--- src/rtl/imm_extend_pipe.sv ---
// Pipelined immediate-extension stage (zero/sign/upper/branch-offset) with valid/ready handshake.
// Define IMM_SKID_EN to add a one-entry skid register and a registered in_ready.
module imm_extend_pipe #(
  parameter int IN_W  = 16,
  parameter int OUT_W = 32
) (
  input  logic             clk,
  input  logic             rst,
  input  logic             flush,
  input  logic             in_valid,
  output logic             in_ready,
  input  logic [IN_W-1:0]  in_imm,
  input  logic [2:0]       in_mode,
  output logic             out_valid,
  input  logic             out_ready,
  output logic [OUT_W-1:0] out_data,
  output logic             out_err
);

  typedef enum logic [2:0] {
    MODE_ZERO   = 3'd0,
    MODE_SIGN   = 3'd1,
    MODE_UPPER  = 3'd2,
    MODE_BRANCH = 3'd3
  } mode_e;

  logic [OUT_W-1:0] ext_data;
  logic             ext_err;
  logic [OUT_W-1:0] sext;

  logic             out_valid_q, out_valid_d;
  logic [OUT_W-1:0] out_data_q,  out_data_d;
  logic             out_err_q,   out_err_d;

  logic             in_fire;
  logic             out_fire;

  assign sext = {{(OUT_W-IN_W){in_imm[IN_W-1]}}, in_imm};

  always_comb begin
    ext_data = '0;
    ext_err  = 1'b0;
    case (in_mode)
      MODE_ZERO:   ext_data = {{(OUT_W-IN_W){1'b0}}, in_imm};
      MODE_SIGN:   ext_data = sext;
      MODE_UPPER:  ext_data = {in_imm, {(OUT_W-IN_W){1'b0}}};
      MODE_BRANCH: ext_data = {sext[OUT_W-3:0], 2'b00};
      default:     ext_err  = 1'b1;
    endcase
  end

  assign out_fire  = out_valid_q && out_ready;
  assign in_fire   = in_valid && in_ready;
  assign out_valid = out_valid_q;
  assign out_data  = out_data_q;
  assign out_err   = out_err_q;

`ifdef IMM_SKID_EN
  logic             skid_valid_q, skid_valid_d;
  logic [OUT_W-1:0] skid_data_q,  skid_data_d;
  logic             skid_err_q,   skid_err_d;
  logic             in_ready_q,   in_ready_d;

  assign in_ready = in_ready_q;

  // The skid slot can only be occupied while the output register is valid,
  // and in_ready is low while it is occupied, so a skid drain never races an input.
  always_comb begin
    out_valid_d  = out_valid_q;
    out_data_d   = out_data_q;
    out_err_d    = out_err_q;
    skid_valid_d = skid_valid_q;
    skid_data_d  = skid_data_q;
    skid_err_d   = skid_err_q;
    if (flush) begin
      out_valid_d  = 1'b0;
      skid_valid_d = 1'b0;
    end else if (!out_valid_q || out_fire) begin
      if (skid_valid_q) begin
        out_valid_d  = 1'b1;
        out_data_d   = skid_data_q;
        out_err_d    = skid_err_q;
        skid_valid_d = 1'b0;
      end else if (in_fire) begin
        out_valid_d = 1'b1;
        out_data_d  = ext_data;
        out_err_d   = ext_err;
      end else begin
        out_valid_d = 1'b0;
      end
    end else if (in_fire) begin
      skid_valid_d = 1'b1;
      skid_data_d  = ext_data;
      skid_err_d   = ext_err;
    end
    in_ready_d = !skid_valid_d;
  end

  always_ff @(posedge clk or posedge rst) begin
    if (rst) begin
      out_valid_q  <= 1'b0;
      out_data_q   <= '0;
      out_err_q    <= 1'b0;
      skid_valid_q <= 1'b0;
      skid_data_q  <= '0;
      skid_err_q   <= 1'b0;
      in_ready_q   <= 1'b1;
    end else begin
      out_valid_q  <= out_valid_d;
      out_data_q   <= out_data_d;
      out_err_q    <= out_err_d;
      skid_valid_q <= skid_valid_d;
      skid_data_q  <= skid_data_d;
      skid_err_q   <= skid_err_d;
      in_ready_q   <= in_ready_d;
    end
  end
`else
  assign in_ready = !out_valid_q || out_ready;

  always_comb begin
    out_valid_d = out_valid_q;
    out_data_d  = out_data_q;
    out_err_d   = out_err_q;
    if (flush) begin
      out_valid_d = 1'b0;
    end else if (in_fire) begin
      out_valid_d = 1'b1;
      out_data_d  = ext_data;
      out_err_d   = ext_err;
    end else if (out_fire) begin
      out_valid_d = 1'b0;
    end
  end

  always_ff @(posedge clk or posedge rst) begin
    if (rst) begin
      out_valid_q <= 1'b0;
      out_data_q  <= '0;
      out_err_q   <= 1'b0;
    end else begin
      out_valid_q <= out_valid_d;
      out_data_q  <= out_data_d;
      out_err_q   <= out_err_d;
    end
  end
`endif

endmodule

--- config.mk ---
export PLATFORM = ihp-sg13g2
export DESIGN_NAME = imm_extend_pipe
export DESIGN_NICKNAME = d
export VERILOG_FILES = /design/src/rtl/imm_extend_pipe.sv
export SDC_FILE = /design/constraint.sdc
export NUM_CORES = 1
export LEC_CHECK = 0
export BUFFER_PORTS_ARGS = -buffer_cell sg13g2_buf_2
export CORE_MARGIN = 25
export CORE_UTILIZATION = 45
export DETAILED_ROUTE_END_ITERATION = 8
export PLACE_DENSITY = 0.72
export SLEW_MARGIN = 20
export SYNTH_ARGS = -nofsm -noshare
export SYNTH_HDL_FRONTEND = slang
export SYNTH_SLANG_ARGS = --single-unit
--- constraint.sdc ---
create_clock -name clk -period 1.5 [get_ports clk]
set_input_delay 0.15 -clock clk [delete_from_list [all_inputs] [get_ports clk]]
set_output_delay 0.15 -clock clk [all_outputs]
set_load 0.02 [all_outputs]
==> flow_summary.ini, run 1 <==
[run_status]
run_status = finished, final reports clean

[logic_synthesis]
yosys_warnings = 1
synth.mux.area_fraction_pct = 1.189
synth_cell_types = 21
synth_top_area_cell = dfrbpq_1
postSynthAreaPerCell_um2 = 17.35
syn_inst = 176
syn_area_um2 = 3054
synthesis.nets = 200
yosysTopAreaCellShare_pct = 54.57
synth_comb_area_leader = compound AO/OA/AOI/OAI gates
synth_area_leaders = dfrbpq_1, a22oi_1, a221oi_1, inv_1, nand3b_1
ys_seq_elements = 34
seq_area_frac_synth_pct = 54.57
synth_compound_area_share_pct = 19.22
synth_xor_area_share_pct = 0
synth_simple_gate_area_share_pct = 14.50

[clock_tree]
clkLatencyLatePin_ns = 0.22
cts_made_buffers = 9
cts_resized = 0
hold_buffers = 0
cts_sinks = 34
cts_setup_buffers = 0
clk_pin_slew_ns = 0.04
cts_tree = done
htreeDepth = 3
clockBufferDepth = 2
cts-root-buf = buf_4

[floorplan]
std_cell_rows = 21
taps = 0
die_w_um = 132.4
die_area_um2 = 17520
die_y_um = 132.4
core_area_um2 = 6477
io_pins = 59
start_util_pct = 47.14

[timing]
rsz0062_at_grt = false
clock.fmax_mhz = 941.6
period_needed_ns = 1.062
slew_headroom_pct = 90.28
tightest_slew_ns = 0.2438
setup-tns-final_ns = 0
drv_fanout = 0
setup_viol = 0
final.period_utilization_pct = 70.80
finalClockSkew_ns = 0.003812
finalMaxSlewViolations = 0
hold_viol = 0

[setup_path]
worstSetupPathType = reg -> reg
worst-path-max-fanout = 8
cp-start-kind = flip-flop
endpoint_kind = flip-flop
arrival_ns = 1.15
required_ns = 1.58

[job]
cap_violations = 0

[global_route]
grt_pass1_wl_um = 10660
grt_antenna_before_repair = 0
grt_overflow = 0
grt_pass1_vias = 1626
grt_max_degree = 9
grt_use_total_pct = 5.557

[finish]
diodes = 0
final_common_cell = buf_2
fillCellCount = 375
final_cell_mix = buf_2, inv_1, dfrbpq_1
areaGrowthSynthToFinish_pct = 24.00
fin_nets = 278
drive_gt1_share_pct = 28.68

[power_and_ir_drop]
pwr-share-seq_pct = 62.9
p_total_mw = 2.244
clkPwrFrac_pct = 19.7
switching_share_pct = 21.58
p_leak_nw = 183.6
peakVddDrop_mv = 3.184
powerDensity_nw_per_um2 = 592.6
p_sw_mw = 0.4843
p_int_mw = 1.760
p_comb_share_pct = 17.4

[hold_path]
holdCritPathClass = in -> reg

[route]
finalWirelength_um = 7041
wl_per_cell_um = 27.29
dr.pass1.iters = 4
ant_nets = 0
viasPerCell = 6.066
drtIter0Drc = 111
vias = 1565
drcViolationCount = 0

[place]
hpwlAfterDp_um = 5646
port_buffers = 58
place.gp.congestion = 0.5217
[worst max-delay path: stages, from the launching register on]
cell      delay, ns
dfrbpq_1       0.20
nand2b_2       0.12
nand2_1        0.16
buf_1          0.14
buf_1          0.18
a22oi_1        0.12
[synthesized netlist by cell type]
cell type / instances
dfrbpq_1: 34
inv_1: 33
a22oi_1: 29
a221oi_1: 15
nand3_1: 14
nand3b_1: 14
buf_1: 9
buf_2: 5
a21oi_1: 3
nand4_1: 3
nor2b_1: 3
o21ai_1: 3
mux2_1: 2
nand2b_2: 2
and2_1: 1
buf_8: 1
inv_2: 1
nand2_1: 1
nor2_2: 1
nor2b_2: 1
or2_1: 1
[power groups by stage]
| stage | clock network [mW] | logic, mW | registers [mW] |
|---|---|---|---|
| 6_report | 0.441 | 0.391 | 1.41 |
| 5_1_grt | 0.498 | 0.431 | 1.42 |
| 4_1_cts | 0.455 | 0.399 | 1.41 |
| 3_5_place_dp | 0 | 0.396 | 1.43 |
| 3_3_place_gp | 0 | 0.394 | 1.42 |
| 2_1_floorplan | 0 | 0.138 | 1.50 |
[registers in the layout, indices dropped and copies added, names as in the netlist]
| register | count |
|---|---|
| out_valid | 1 |
| out_err | 1 |
| out_data | 32 |
[metal layers]
metal   vias up  wire, µm  global-route usage (%)
Metal2      707      3688                   13.45
Metal3       34      3187                   9.234
Metal4        2       147                       0
Metal5        -        18                       0
Metal1      822         -                       -
[worst paths after layout]
check	startpoint	end	slack, ns	depth (start not counted)
setup / recovery	out_valid	out_data[6]	0.44	5
hold / removal	flush	out_valid	0.06	2
setup reg to reg	out_valid	out_data[6]	0.44	5
hold reg to reg	out_data[16]	out_data[16]	0.29	2
max in group asynchronous	rst	out_data[0]	0.91	3
min in group asynchronous	rst	out_data[27]	0.30	2
[stage by stage]
step | setup WS, ns | hold slack [ns] | instance area [µm²] | std cells | util, %
after floorplan | 0.5216 | 0.2027 | 3054 | 176 | -
after global placement | 0.3682 | 0.2782 | 3623 | 243 | 55.94
after detailed placement | 0.3664 | 0.2738 | 3623 | 243 | 55.94
after CTS | 0.4496 | 0.05479 | 3787 | 258 | 58.46
after global routing | 0.3379 | 0.04273 | 3787 | 258 | 58.46
final | 0.4380 | 0.06255 | 3787 | 258 | 58.46
[cell families (layout without fill, tap and decap cells)]
family	count (synthesis)	in the layout
compound gates	50	50
mux	2	2
simple gates	41	41
buf+inv	49	131
flops	34	34
[area by class of cell]
cell class	instances	area, µm²	share of cell area, %
clock buffers	9	130.6	3.450
clock inverters	6	32.66	0.8625
inverters	34	186.9	4.935
multi-input cells	93	1067	28.17
flip-flops and latches	34	1666	43.99
repair buffers	82	704.0	18.59
Power figures use the tool's default switching activity.
==> run 2, diff against run 1 <==
- ABC_AREA: unset -> 1
- PLACE_DENSITY: 0.72 -> 0.73
- clock period: 1.5 -> 1.1 ns (I/O delays scaled with it)
==> run 2 against run 1 <==
Routed wire length fell by 12%. Largest power group unchanged. Hold slack gained 0.012 ns. Critical endpoint is now out_data[21]. Global-route usage decreased by 0.41 points.
==> flow_summary.ini, run 2 <==
[run_status]
run_status = finished, final reports clean

[finish]
final_util_pct = 60.82
final_cell_mix = buf_2, dfrbpq_1, nand2_1
final_common_cell = buf_2
drive_gt1_share_pct = 28.57
diodes = 0
largest_reg_flops = 32
fin_nets = 286
areaGrowthSynthToFinish_pct = 27.59

[route]
drcViolationCount = 0
wl_metal3_um = 2581
drtIter0Drc = 103
vias = 1413
dr.pass1.iters = 4
drt-metal2-wl_um = 3456
wl_per_cell_um = 23.34
ant_nets = 0
finalWirelength_um = 6208
wl_metal4_um = 126
viasPerCell = 5.312

[timing]
tightest_slew_ns = 0.2142
slew_headroom_pct = 91.46
finalMaxSlewViolations = 0
drv_fanout = 0
period_needed_ns = 1.024
setup-tns-final_ns = 0
holdWs_ns = 0.07478
hold_viol = 0
finalClockSkew_ns = 0.005051
setup_viol = 0
final.period_utilization_pct = 93.12
final.setup.worst_slack_ns = 0.07563
rsz0062_at_grt = false
clock.fmax_mhz = 976.2

[clock_tree]
clkLatencyLatePin_ns = 0.22
clockBufferDepth = 2
htreeDepth = 3
cts_tree = done
hold_buffers = 0
cts_setup_buffers = 0
cts-root-buf = buf_4
cts_resized = 0
clk_pin_slew_ns = 0.04
cts_sinks = 34
cts_made_buffers = 9

[floorplan]
die_w_um = 129.6
std_cell_rows = 20
die_y_um = 129.6
start_util_pct = 47.67
io_pins = 59
core_area_um2 = 5988
die_area_um2 = 16810
taps = 0

[setup_path]
worst-path-max-fanout = 8
arrival_ns = 1.11
required_ns = 1.19
worstSetupPathType = in -> reg
cp-start-kind = primary input
endpoint_kind = flip-flop

[global_route]
grt_antenna_before_repair = 0
grt_pass1_wl_um = 9446
grt_overflow = 0
grt_use_total_pct = 5.147
grt_max_degree = 9
grt_pass1_vias = 1457

[logic_synthesis]
postSynthAreaPerCell_um2 = 16.03
syn_inst = 178
synthesis.nets = 202
yosysTopAreaCellShare_pct = 58.37
synthTopCellsByCount = dfrbpq_1, nand2_1, a21oi_1
synth_area_leaders = dfrbpq_1, a21oi_1, nand2_1, a22oi_1, nor2_1
yosys_most_used_dff = dfrbpq_1
yosys_warnings = 1
synth_xor_area_share_pct = 0
synth_compound_area_share_pct = 15.88
ys_seq_elements = 34
synth.mux.area_fraction_pct = 0
synth_most_common_cell = dfrbpq_1
syn_area_um2 = 2854
synth_cell_types = 17
synth_comb_area_leader = simple AND/OR/NAND/NOR gates
synth_top_area_cell = dfrbpq_1
synth_simple_gate_area_share_pct = 18.06
seq_area_frac_synth_pct = 58.37

[hold_path]
holdCritPathClass = in -> reg

[power_and_ir_drop]
peakVddDrop_mv = 7.571
p_leak_nw = 162.2
powerDensity_nw_per_um2 = 831.3

[place]
hpwlAfterDp_um = 5045
port_buffers = 58
dp_slack_ns = 0.2097
place.gp.congestion = 0.4771

[job]
cap_violations = 0
==> run 2: final timing paths <==
kind / slack, ns / start / depth (start not counted) / endpoint
min reg2reg: 0.30 / out_data[19] / 2 / out_data[19]
min in group asynchronous: 0.25 / rst / 2 / out_data[9]
max: 0.08 / flush / 7 / out_data[21]
min: 0.07 / in_valid / 3 / out_valid
max reg2reg: 0.22 / out_valid / 5 / out_data[21]
max in group asynchronous: 0.57 / rst / 3 / out_data[0]
==> run 2: layout make-up <==
cell class                      count  area [µm²]
Fill cell                         343        2346
Sequential cell                    34        1666
Clock buffer                        9       130.6
Inverter                           24       136.1
Multi-Input combinational cell    112       968.9
Timing Repair Buffer               81       707.6
Clock inverter                      6       32.66
==> run 2: kinds of logic after synthesis <==
| logic type | count (synthesis) |
|---|---|
| flip-flops | 34 |
| AO/OA/AOI/OAI | 47 |
| buffers and inverters | 32 |
| AND/OR/NAND/NOR | 65 |
==> run 2: where the power goes <==
part           internal [mW]  switching (mW)
Sequential              1.87          0.0563
Clock                  0.316           0.291
Combinational          0.195           0.297
==> run 2: per-layer routing <==
metal,GRT usage [%],vias to the layer above,part of all wire (%)
Metal3,7.520,18,42
Metal4,0,2,2.0
Metal1,-,787,-
Metal5,0,-,0.69
Metal2,13.79,606,56
==> run 2: metrics by stage <==
| stage | power, mW | area [µm²] | instances |
|---|---|---|---|
| floorplan | 2.198 | 2854 | 178 |
| global placement | 2.444 | 3462 | 250 |
| detailed placement | 2.447 | 3462 | 250 |
| CTS | 3.056 | 3625 | 265 |
| global route | 3.161 | 3642 | 266 |
| finish | 3.027 | 3642 | 266 |
==> run 2: worst max-delay path: stages <==
cell,delay (ns)
dlygate4sd3_1,0.36
buf_2,0.08
nor2_1,0.07
nand2_2,0.15
buf_1,0.11
buf_1,0.13
a22oi_1,0.10
==> run 3, diff against run 2 <==
- MAX_ROUTING_LAYER: unset -> Metal4
==> run 3 against run 2 <==
Clock skew is essentially flat. Combinational power is essentially flat. Final area is the same. Critical path type unchanged. Clock power is essentially flat. Hold slack gained 0.00082 ns. Sequential share of layout area is the same. Sequential power is essentially flat. Worst setup slack lost 0.0019 ns.
==> flow_summary.ini, run 3 (synthesized netlist as in run 2, its figures left out) <==
[timing]
tightest_slew_ns = 0.2174
final.period_utilization_pct = 93.30
period_needed_ns = 1.026
clock.fmax_mhz = 974.4
rsz0062_at_grt = false
setup-tns-final_ns = 0
hold_viol = 0
drv_fanout = 0
finalMaxSlewViolations = 0
setup_viol = 0
finalClockSkew_ns = 0.004605
slew_headroom_pct = 91.33

[power_and_ir_drop]
p_sw_mw = 0.6474
powerDensity_nw_per_um2 = 832.1
clkPwrFrac_pct = 20.1
pwr-share-seq_pct = 63.7
p_comb_share_pct = 16.2
switching_share_pct = 21.37
p_total_mw = 3.030
p_leak_nw = 162.2
peakVddDrop_mv = 7.558
p_int_mw = 2.382

[finish]
final_cell_mix = buf_2, dfrbpq_1, nand2_1
fillCellCount = 343
fin_nets = 286
largest_reg_flops = 32
final_common_cell = buf_2
diodes = 0
drive_gt1_share_pct = 28.57
areaGrowthSynthToFinish_pct = 27.59

[setup_path]
arrival_ns = 1.12
endpoint_kind = flip-flop
worst-path-max-fanout = 8
required_ns = 1.19
cp-start-kind = primary input
worstSetupPathType = in -> reg

[clock_tree]
cts-root-buf = buf_4
cts_setup_buffers = 0
cts_made_buffers = 9
htreeDepth = 3
clockBufferDepth = 2
clkLatencyLatePin_ns = 0.22
cts_sinks = 34
cts_tree = done
clk_pin_slew_ns = 0.04

[route]
wl_metal4_um = 71
drtIter0Drc = 108
wl_per_cell_um = 23.42
finalWirelength_um = 6231
drt-metal2-wl_um = 3557
ant_nets = 0
dr.pass1.iters = 4
wl_metal3_um = 2602
vias = 1407
drcViolationCount = 0
viasPerCell = 5.289

[place]
hpwlAfterDp_um = 5045
place.gp.congestion = 0.5856
port_buffers = 58

[floorplan]
io_pins = 59
start_util_pct = 47.67
die_area_um2 = 16810
taps = 0
die_w_um = 129.6
std_cell_rows = 20
core_area_um2 = 5988
die_y_um = 129.6

[global_route]
grt_pass1_vias = 1474
top_usage_layer = Metal2
grt_max_degree = 9
grt_use_total_pct = 7.125
use_metal2_pct = 13.74
grt_use_metal3_pct = 7.520
grt_overflow = 0
metal4_usage_pct = 0
grt_antenna_before_repair = 0
grt_pass1_wl_um = 9453

[run_status]
run_status = finished, final reports clean

[hold_path]
holdCritPathClass = in -> reg

[job]
cap_violations = 0
## run 3: cell counts in the layout (fill, tap and decap cells not counted)
No cell type changed its count.
## run 3: path summary, 6_finish.rpt
kind                               from            to  slack (ns)  cells past startpoint
setup reg to reg              out_valid  out_data[17]        0.22                      5
setup / recovery                  flush  out_data[17]        0.07                      7
hold reg to reg            out_data[19]  out_data[19]        0.30                      2
max in group asynchronous           rst   out_data[0]        0.56                      3
min in group asynchronous           rst   out_data[9]        0.26                      2
hold / removal                 in_valid     out_valid        0.08                      3
## run 3: area by class of cell
| cell class | count | area, µm² | share of cell area [%] |
|---|---|---|---|
| Sequential cell | 34 | 1666 | 45.74 |
| Clock inverter | 6 | 32.66 | 0.8969 |
| Clock buffer | 9 | 130.6 | 3.587 |
| Inverter | 24 | 136.1 | 3.737 |
| Multi-Input combinational cell | 112 | 968.9 | 26.61 |
| Timing Repair Buffer | 81 | 707.6 | 19.43 |
## run 3: layer usage
layer   vias to the layer above  share of wire (%)
Metal1                      784                  -
Metal4                        0                1.1
Metal2                      612                 57
Metal3                       11                 42
Metal5                        -                  0
## run 3: critical path, cell delays in order
cell           delay, ns
dlygate4sd3_1       0.36
buf_2               0.08
nor2_1              0.07
nand2_2             0.15
buf_1               0.11
buf_1               0.13
a22oi_1             0.10
## run 3: power by group through the flow
| stage | Clock [mW] | Combinational [mW] | Sequential [mW] |
|---|---|---|---|
| after CTS | 0.621 | 0.505 | 1.93 |
| after global routing | 0.666 | 0.551 | 1.94 |
| after floorplan | 0 | 0.152 | 2.05 |
| after detailed placement | 0 | 0.500 | 1.95 |
| final | 0.609 | 0.492 | 1.93 |
| after global placement | 0 | 0.502 | 1.94 |
## run 3: through the flow
stage                     hold slack [ns]  std cells  util [%]  setup slack (ns)  instance area (µm²)
after floorplan                    0.1627        178         -            0.1757                 2854
after CTS                       0.0009331        265     60.55            0.2215                 3625
after global routing              0.06862        266     60.82          0.005066                 3642
after detailed placement           0.2312        250     57.82            0.2097                 3462
final                             0.07560        266     60.82           0.07369                 3642
after global placement             0.2296        250     57.82            0.2366                 3462
## run 3: what timing repair did
action,CTS,global route
hold buffers,0,1
resized for setup,0,0
hold endpoints to repair,0,1
